### src/rtl/contador_mod_updown.sv
// contador_mod_updown
// Modulo up/down counter with an enable-driven prescaler, synchronous
// clear, clamped parallel load, wrap or saturate behaviour at the terminal
// value, and a registered ripple-carry pulse for cascading counters.

module contador_mod_updown #(
    parameter int N        = 4,
    parameter int MOD      = 16,
    parameter int PRESCALE = 1
) (
    input  logic         clk,
    input  logic         reset,
    input  logic         en,
    input  logic         up_dn,
    input  logic         sat_mode,
    input  logic         clr,
    input  logic         load,
    input  logic [N-1:0] load_val,
    output logic [N-1:0] count,
    output logic         rco,
    output logic         at_term
);

    // A one-bit prescaler is kept even when PRESCALE is 1; it simply stays at 0.
    localparam int            PW       = (PRESCALE > 1) ? $clog2(PRESCALE) : 1;
    localparam logic [N-1:0]  MAX_VAL  = N'(MOD - 1);
    localparam logic [N-1:0]  ONE_N    = N'(1);
    localparam logic [PW-1:0] PSC_LAST = PW'(PRESCALE - 1);
    localparam logic [PW-1:0] ONE_P    = PW'(1);
    // The modulus may equal 2**N, so the load comparison is done one bit wider.
    localparam logic [N:0]    MOD_EXT  = (N + 1)'(MOD);

    logic [PW-1:0] psc;
    logic [PW-1:0] psc_next;
    logic [N-1:0]  count_next;
    logic [N-1:0]  terminal;
    logic [N-1:0]  load_clamped;
    logic          rco_next;
    logic          step;

    always_comb begin
        terminal     = up_dn ? MAX_VAL : '0;
        at_term      = (count == terminal);
        step         = en && (psc == PSC_LAST);
        load_clamped = ({1'b0, load_val} >= MOD_EXT) ? MAX_VAL : load_val;
    end

    // Next-state selection in priority order clr > load > step > hold.
    // Incrementing/decrementing never leaves the legal count range because the terminal
    // value is handled separately by wrapping or holding.
    always_comb begin
        count_next = count;
        psc_next   = psc;
        rco_next   = 1'b0;
        if (clr) begin
            count_next = '0;
            psc_next   = '0;
        end else if (load) begin
            count_next = load_clamped;
            psc_next   = '0;
        end else if (en) begin
            if (step) begin
                psc_next = '0;
                if (at_term) begin
                    rco_next = 1'b1;
                    if (!sat_mode) begin
                        count_next = up_dn ? '0 : MAX_VAL;
                    end
                end else begin
                    count_next = up_dn ? (count + ONE_N) : (count - ONE_N);
                end
            end else begin
                psc_next = psc + ONE_P;
            end
        end
    end

    always_ff @(posedge clk or negedge reset) begin
        if (!reset) begin
            count <= '0;
            psc   <= '0;
            rco   <= 1'b0;
        end else begin
            count <= count_next;
            psc   <= psc_next;
            rco   <= rco_next;
        end
    end

endmodule

### config.mk
export PLATFORM = ihp-sg13g2
export DESIGN_NAME = contador_mod_updown
export DESIGN_NICKNAME = d
export VERILOG_FILES = /design/src/rtl/contador_mod_updown.sv
export SDC_FILE = /design/constraint.sdc
export NUM_CORES = 1
export LEC_CHECK = 0
export ABC_AREA = 1
export BUFFER_PORTS_ARGS = -buffer_cell sg13g2_buf_2
export CAP_MARGIN = 5
export CORE_AREA = 20 20 83 86
export CTS_BUF_LIST = sg13g2_buf_8
export DETAILED_ROUTE_END_ITERATION = 12
export DIE_AREA = 0 0 103 106
export PLACE_DENSITY = 0.36
export SLEW_MARGIN = 10
export SYNTH_ARGS = -nofsm -noshare
export SYNTH_HDL_FRONTEND = slang
export SYNTH_SLANG_ARGS = --single-unit
### constraint.sdc
create_clock -name clk -period 1 [get_ports clk]
set_input_delay 0.1 -clock clk [delete_from_list [all_inputs] [get_ports clk]]
set_output_delay 0.1 -clock clk [all_outputs]
set_load 0.01 [all_outputs]
==> results of run 1 <==
==> kinds of logic after synthesis <==
kind of cell    Yosys count  synth area share (%)
xor+xnor                  3                  5.23
flops                     6                  35.3
buf+inv                  13                  10.7
compound gates           11                  13.3
simple gates             34                  35.5
==> cell type report <==
type	instances	area share [%]
clock buffer	3	6.63
timing repair buffer	21	17.0
multi-input combinational	48	42.7
inverter	12	6.12
sequential	6	27.6
==> layer usage <==
layer / wire length (µm) / vias to the layer above / track usage, %
Metal2: 1020 / 207 / 6.80
Metal5: 0 / - / 0
Metal1: - / 265 / -
Metal4: 16 / 0 / 0
Metal3: 911 / 2 / 4.21
==> flip-flops by register name (all words and copies together), names as in the netlist <==
name and cells:
count 4, psc 1, rco 1
==> placed cells by master (no fill, tap or decap), drive strengths merged <==
master / instances
a21oi: 3
nor4: 1
inv: 12
nor2b: 2
nor2: 7
xnor2: 1
and3: 1
o21ai: 5
nand2b: 1
a21o: 3
buf: 24
nand3: 9
dfrbpq: 6
xor2: 2
nand2: 13
==> power by group through the flow <==
stage	clock network (mW)	logic, mW	registers (mW)
floorplan	0	0.0916	0.370
global placement	0	0.159	0.368
detailed placement	0	0.158	0.368
CTS	0.297	0.161	0.366
global route	0.309	0.182	0.369
finish	0.290	0.159	0.366
==> final timing paths <==
| check | endpoint | cells past startpoint | startpoint | slack (ns) |
|---|---|---|---|---|
| worst max-delay path | count[1] | 6 | count[1] | 0.11 |
| worst min-delay path | rco | 3 | en | 0.17 |
| worst max register to register | count[1] | 6 | count[1] | 0.11 |
| worst min register to register | rco | 1 | psc | 0.27 |
| max in group asynchronous | count[0] | 1 | reset | 0.76 |
| min in group asynchronous | rco | 1 | reset | 0.22 |
==> worst max-delay path, stage by stage, from the launching register on <==
cell and delay, ns:
sg13g2_dfrbpq_1 0.23, sg13g2_xor2_1 0.16, sg13g2_buf_1 0.13, sg13g2_o21ai_1 0.07, sg13g2_a21o_1 0.11, sg13g2_nand3_1 0.04, sg13g2_nand2_1 0.04
==> repair_timing <==
| action | 4_1_cts | 5_1_grt |
|---|---|---|
| resized for setup | 0 | 1 |
| hold endpoints to repair | 0 | 0 |
| gates cloned | 0 | 0 |
| pin swaps | 1 | 0 |
| setup buffers | 1 | 0 |
| setup endpoints to repair | 2 | 2 |
==> flow_results.xml, run 1 <==
<?xml version="1.0" encoding="UTF-8"?>
<metrics>
  <group name="synthesis">
    <metric name="netlist_area_before_placement" unit="µm²">833</metric>
    <metric name="synth.distinct_cells" unit="">18</metric>
    <metric name="synthesis.instances" unit="">67</metric>
    <metric name="netlist_top_cells_area" unit="">sg13g2_dfrbpq_1 35%, sg13g2_nand3_1 9.8%, sg13g2_nand2_1 9.6%</metric>
    <metric name="synthFlopType" unit="">sg13g2_dfrbpq_1</metric>
    <metric name="synth.most_common_cell" unit="">sg13g2_inv_1</metric>
    <metric name="yosysTopAreaCellShare" unit="%">35.3</metric>
    <metric name="netlist_top_cells_count" unit="">12 x sg13g2_inv_1, 11 x sg13g2_nand2_1, 9 x sg13g2_nand3_1, 6 x sg13g2_dfrbpq_1</metric>
    <metric name="ys_seq_elements" unit="">6</metric>
    <metric name="synth.yosys.warnings" unit="">1</metric>
    <metric name="avgSynthCellArea" unit="µm²">12.4</metric>
    <metric name="postSynthNetCount" unit="">78</metric>
    <metric name="ys_seq_area_share" unit="%">35.3</metric>
    <metric name="yosys.area.top_type" unit="">sg13g2_dfrbpq_1</metric>
  </group>
  <group name="placement">
    <metric name="post_place_instance_area" unit="µm²">983</metric>
    <metric name="place_congestion" unit="">0.503</metric>
    <metric name="dp.final_hpwl" unit="mm">1.67</metric>
    <metric name="place_worst_setup_slack" unit="ns">0.00267</metric>
    <metric name="placedCellCount" unit="">86</metric>
    <metric name="port-buffer-count" unit="">16</metric>
  </group>
  <group name="timing">
    <metric name="final_hold_viol_count" unit="">0</metric>
    <metric name="fmax" unit="GHz">1.12</metric>
    <metric name="pins_over_their_fanout_limit" unit="">0</metric>
    <metric name="fin_worst_setup_slack" unit="ns">0.106</metric>
    <metric name="final-setup-viol-count" unit="">0</metric>
    <metric name="worst_pin_slew" unit="ns">0.114</metric>
    <metric name="skew" unit="ns">0.000224</metric>
    <metric name="timing.max_slew.rel_slack" unit="%">95.5</metric>
    <metric name="final_min_period_over_clock_period" unit="%">89.4</metric>
    <metric name="timing.hold.ws" unit="ns">0.167</metric>
    <metric name="setup_tns_final" unit="ns">0</metric>
    <metric name="max_slew_violation_count" unit="">0</metric>
    <metric name="setup_repair_after_global_routing_missed_its_margin" unit="">no</metric>
    <metric name="shortest_period_the_worst_path_allows" unit="ns">0.894</metric>
  </group>
  <group name="clocking">
    <metric name="cts_buf_count" unit="">3</metric>
    <metric name="cts_htree_levels" unit="">1</metric>
    <metric name="clk-insertion-delay-late" unit="ns">0.12</metric>
    <metric name="root_buffer" unit="">sg13g2_buf_8</metric>
    <metric name="clock-sinks" unit="">6</metric>
    <metric name="cts_hold_buf" unit="">0</metric>
    <metric name="tritoncts" unit="">done</metric>
    <metric name="cts_buffer_depth" unit="">2</metric>
    <metric name="clk_transition_reported_paths" unit="ns">0.02</metric>
  </group>
  <group name="power_and_ir_drop">
    <metric name="switching_share_of_power" unit="%">21.3</metric>
    <metric name="leakage" unit="nW">172</metric>
    <metric name="power.density" unit="mW/mm²">764</metric>
    <metric name="clock_power_share" unit="%">35.6</metric>
    <metric name="comb_power_share" unit="%">19.5</metric>
    <metric name="power.sequential.fraction" unit="%">44.9</metric>
    <metric name="switching_component_of_the_power" unit="mW">0.174</metric>
    <metric name="p_int" unit="mW">0.641</metric>
    <metric name="irDropWorstVdd" unit="mV">2.60</metric>
    <metric name="power.total" unit="mW">0.815</metric>
  </group>
  <group name="flow_run">
    <metric name="reported_max_cap_violation_count" unit="">0</metric>
  </group>
  <group name="cells_and_area">
    <metric name="antenna_cells_inserted" unit="">0</metric>
    <metric name="multi_input_area" unit="µm²">455</metric>
    <metric name="final_net_count" unit="">103</metric>
    <metric name="drive_above_1_share" unit="%">27.8</metric>
    <metric name="syn2layout_area_growth" unit="%">28.1</metric>
    <metric name="layout.cell_area.non_filler" unit="mm²">0.00107</metric>
    <metric name="seqCellArea" unit="µm²">294</metric>
    <metric name="finalCoreUtilization" unit="%">28.3</metric>
    <metric name="non_filler_instances" unit="">90</metric>
    <metric name="num-fill-cells" unit="">272</metric>
  </group>
  <group name="route">
    <metric name="detail_route.drc_violations" unit="">0</metric>
    <metric name="wl_per_cell" unit="µm">21.7</metric>
    <metric name="first_pass_drt_iterations" unit="">4</metric>
    <metric name="route.vias.total" unit="">474</metric>
    <metric name="drtIter0Drc" unit="">17</metric>
    <metric name="routed_wirelength" unit="mm">1.95</metric>
    <metric name="final_antenna_net_count" unit="">0</metric>
    <metric name="routed_via_density" unit="">5.27</metric>
  </group>
  <group name="global_routing">
    <metric name="initial_antenna_violation_count" unit="">0</metric>
    <metric name="global_route.overflow_total" unit="">0</metric>
    <metric name="vias_in_the_first_global_route" unit="">486</metric>
    <metric name="first_pass_grt_wire_length" unit="mm">3.01</metric>
    <metric name="track_usage" unit="%">2.66</metric>
    <metric name="pin_count_of_the_biggest_net_entering_global_routing" unit="">9</metric>
  </group>
  <group name="outcome">
    <metric name="outcome" unit="">finished, final reports clean</metric>
  </group>
  <group name="hold_path">
    <metric name="timing.hold.worst.class" unit="">input port to flip-flop</metric>
  </group>
  <group name="setup_path">
    <metric name="startpoint_type" unit="">flip-flop</metric>
    <metric name="timing.critical_path.required" unit="ns">1.00</metric>
    <metric name="worstPathArrival" unit="ns">0.90</metric>
    <metric name="category_of_the_most_critical_setup_path" unit="">flip-flop to flip-flop</metric>
    <metric name="worstSetupEndpointType" unit="">flip-flop</metric>
    <metric name="timing.critical_path.fanout_max" unit="">4</metric>
  </group>
  <group name="floorplanning">
    <metric name="width_of_the_chip" unit="µm">103</metric>
    <metric name="pin_count" unit="">17</metric>
    <metric name="initial_core_util" unit="%">22.1</metric>
    <metric name="coreArea" unit="mm²">0.00377</metric>
    <metric name="die_h" unit="µm">106</metric>
    <metric name="well_tap_count" unit="">0</metric>
    <metric name="number_of_standard_cell_rows_in_the_floorplan" unit="">16</metric>
    <metric name="fp.dieArea" unit="mm²">0.0109</metric>
  </group>
</metrics>
No activity file was read; power rests on OpenSTA's default activity.
==> run 2: changes to the inputs <==
BUFFER_PORTS_ARGS = -buffer_cell sg13g2_buf_4   (was -buffer_cell sg13g2_buf_2)
==> run 2 against run 1 <==
First-iteration DRC count down 12%. Clock power about the same. Largest power group unchanged. Flip-flop and latch count did not move. Cell count down 2.2%. Sequential share of layout area decreased by 1.6 points.
==> flow_results.xml, run 2 (same netlist as run 1, synthesis figures left out) <==
<?xml version="1.0" encoding="UTF-8"?>
<metrics>
  <group name="outcome">
    <metric name="outcome" unit="">finished, final reports clean</metric>
  </group>
  <group name="cells_and_area">
    <metric name="biggestRegsByFlops" unit="">count: 4 flops, psc: 1 flops, rco: 1 flops</metric>
    <metric name="antenna_cells_inserted" unit="">0</metric>
    <metric name="largest_register_ff_count" unit="">4</metric>
    <metric name="regMostFlops" unit="">count</metric>
    <metric name="final_net_count" unit="">101</metric>
    <metric name="non_filler_instances" unit="">88</metric>
    <metric name="layout.cells.most_common" unit="">sg13g2_buf_4</metric>
    <metric name="syn2layout_area_growth" unit="%">36.2</metric>
    <metric name="layout.cells.most_common_list" unit="">16 x sg13g2_buf_4, 12 x sg13g2_inv_1, 11 x sg13g2_nand2_1</metric>
    <metric name="drive_above_1_share" unit="%">27.3</metric>
  </group>
  <group name="setup_path">
    <metric name="path_buf_inv" unit="">0</metric>
    <metric name="timing.critical_path.required" unit="ns">0.99</metric>
    <metric name="crit_path_frequent_cell" unit="">sg13g2_nand2_2</metric>
    <metric name="critical_path.cell_chain" unit="">xor2_1 -&gt; nor2b_2 -&gt; nand3_1 -&gt; nand2_2 -&gt; nand2_2 -&gt; o21ai_1</metric>
    <metric name="worstSetupEndpointType" unit="">flip-flop</metric>
    <metric name="timing.critical_path.fanout_max" unit="">5</metric>
    <metric name="path_delay_family" unit="">simple AND/OR/NAND/NOR gates</metric>
    <metric name="category_of_the_most_critical_setup_path" unit="">flip-flop to flip-flop</metric>
    <metric name="startpoint_type" unit="">flip-flop</metric>
    <metric name="worstPathArrival" unit="ns">0.90</metric>
    <metric name="critical-path-slowest-cell" unit="">sg13g2_dfrbpq_1</metric>
    <metric name="critPathMaxStageDelay" unit="ns">0.21</metric>
  </group>
  <group name="route">
    <metric name="wl_metal2" unit="mm">1.00</metric>
    <metric name="wl_per_cell" unit="µm">21.8</metric>
    <metric name="drtIter0Drc" unit="">15</metric>
    <metric name="routed_via_density" unit="">5.25</metric>
    <metric name="detail_route.drc_violations" unit="">0</metric>
    <metric name="routed-wl-metal4" unit="µm">13</metric>
    <metric name="final_antenna_net_count" unit="">0</metric>
    <metric name="first_pass_drt_iterations" unit="">4</metric>
    <metric name="route.vias.total" unit="">462</metric>
    <metric name="routed_wirelength" unit="mm">1.92</metric>
    <metric name="route.metal3.wl" unit="µm">904</metric>
  </group>
  <group name="clocking">
    <metric name="clock-sinks" unit="">6</metric>
    <metric name="cts_buffer_depth" unit="">2</metric>
    <metric name="tritoncts" unit="">done</metric>
    <metric name="post-cts-setup-buffers" unit="">0</metric>
    <metric name="clk-insertion-delay-late" unit="ns">0.12</metric>
    <metric name="cts_hold_buf" unit="">0</metric>
    <metric name="cts_repair_resize_count" unit="">0</metric>
    <metric name="clk_transition_reported_paths" unit="ns">0.02</metric>
    <metric name="root_buffer" unit="">sg13g2_buf_8</metric>
    <metric name="cts_buf_count" unit="">3</metric>
    <metric name="cts_htree_levels" unit="">1</metric>
  </group>
  <group name="timing">
    <metric name="final-setup-viol-count" unit="">0</metric>
    <metric name="final_min_period_over_clock_period" unit="%">91.2</metric>
    <metric name="shortest_period_the_worst_path_allows" unit="ns">0.912</metric>
    <metric name="setup_tns_final" unit="ns">0</metric>
    <metric name="timing.max_slew.rel_slack" unit="%">94.9</metric>
    <metric name="timing.hold.ws" unit="ns">0.168</metric>
    <metric name="final_hold_viol_count" unit="">0</metric>
    <metric name="fmax" unit="GHz">1.10</metric>
    <metric name="skew" unit="ns">0.000607</metric>
    <metric name="setup_repair_after_global_routing_missed_its_margin" unit="">no</metric>
    <metric name="fin_worst_setup_slack" unit="ns">0.0877</metric>
    <metric name="max_slew_violation_count" unit="">0</metric>
    <metric name="worst_pin_slew" unit="ns">0.127</metric>
    <metric name="pins_over_their_fanout_limit" unit="">0</metric>
  </group>
  <group name="power_and_ir_drop">
    <metric name="irDropWorstVdd" unit="mV">7.38</metric>
    <metric name="leakage" unit="nW">168</metric>
    <metric name="power.density" unit="mW/mm²">730</metric>
  </group>
  <group name="floorplanning">
    <metric name="width_of_the_chip" unit="µm">103</metric>
    <metric name="initial_core_util" unit="%">22.1</metric>
    <metric name="number_of_standard_cell_rows_in_the_floorplan" unit="">16</metric>
    <metric name="coreArea" unit="mm²">0.00377</metric>
    <metric name="pin_count" unit="">17</metric>
    <metric name="fp.dieArea" unit="mm²">0.0109</metric>
    <metric name="well_tap_count" unit="">0</metric>
    <metric name="die_h" unit="µm">106</metric>
  </group>
  <group name="placement">
    <metric name="dp.final_hpwl" unit="mm">1.62</metric>
    <metric name="place_congestion" unit="">0.499</metric>
    <metric name="placedCellCount" unit="">85</metric>
    <metric name="place_worst_setup_slack" unit="ns">0.0804</metric>
    <metric name="port-buffer-count" unit="">16</metric>
  </group>
  <group name="hold_path">
    <metric name="timing.hold.worst.class" unit="">input port to flip-flop</metric>
  </group>
  <group name="global_routing">
    <metric name="vias_in_the_first_global_route" unit="">503</metric>
    <metric name="initial_antenna_violation_count" unit="">0</metric>
    <metric name="track_usage" unit="%">2.60</metric>
    <metric name="global_route.overflow_total" unit="">0</metric>
    <metric name="first_pass_grt_wire_length" unit="mm">3.02</metric>
    <metric name="pin_count_of_the_biggest_net_entering_global_routing" unit="">9</metric>
  </group>
  <group name="flow_run">
    <metric name="reported_max_cap_violation_count" unit="">0</metric>
  </group>
</metrics>
## run 2: routing by layer
| metal | track usage [%] | share of wire [%] |
|---|---|---|
| Metal4 | 0 | 0.68 |
| Metal5 | 0 | 0 |
| Metal3 | 4.25 | 47 |
| Metal2 | 6.48 | 52 |
## run 2: final timing paths
path	from	to	slack [ns]	cells past startpoint
max in group asynchronous	reset	count[0]	0.79	1
min in group asynchronous	reset	count[3]	0.19	1
worst min-delay path	en	rco	0.17	3
worst min register to register	psc	rco	0.27	1
worst max register to register	count[2]	count[0]	0.09	6
worst max-delay path	count[2]	count[0]	0.09	6
## run 2: cell type report
class / count / area [µm²]
flip-flops and latches: 6 / 294
repair buffers: 19 / 254
clock buffers: 3 / 70.8
multi-input cells: 48 / 450
inverters: 12 / 65.3
fillers: 278 / 2640
## run 2: worst register-to-register path: cells and delay by family (launching register included)
family / cells / stage delay [ns]
flops: 1 / 0.21
xor+xnor: 1 / 0.13
compound gates: 1 / 0.09
simple gates: 4 / 0.37
## run 2: metrics by stage
| stage | utilization (%) | power (mW) | area, µm² |
|---|---|---|---|
| floorplan | - | 0.462 | 833 |
| detailed placement | 28.2 | 0.541 | 1060 |
| CTS | 30.0 | 0.842 | 1130 |
| finish | 30.0 | 0.828 | 1130 |
| global placement | 28.2 | 0.543 | 1060 |
| global route | 30.0 | 0.874 | 1130 |
## run 2: power by group
part / internal [mW] / switching, mW / total [mW]
sequential: 0.350 / 0.0159 / 0.366
combinational: 0.0859 / 0.0826 / 0.169
clock: 0.220 / 0.0731 / 0.293
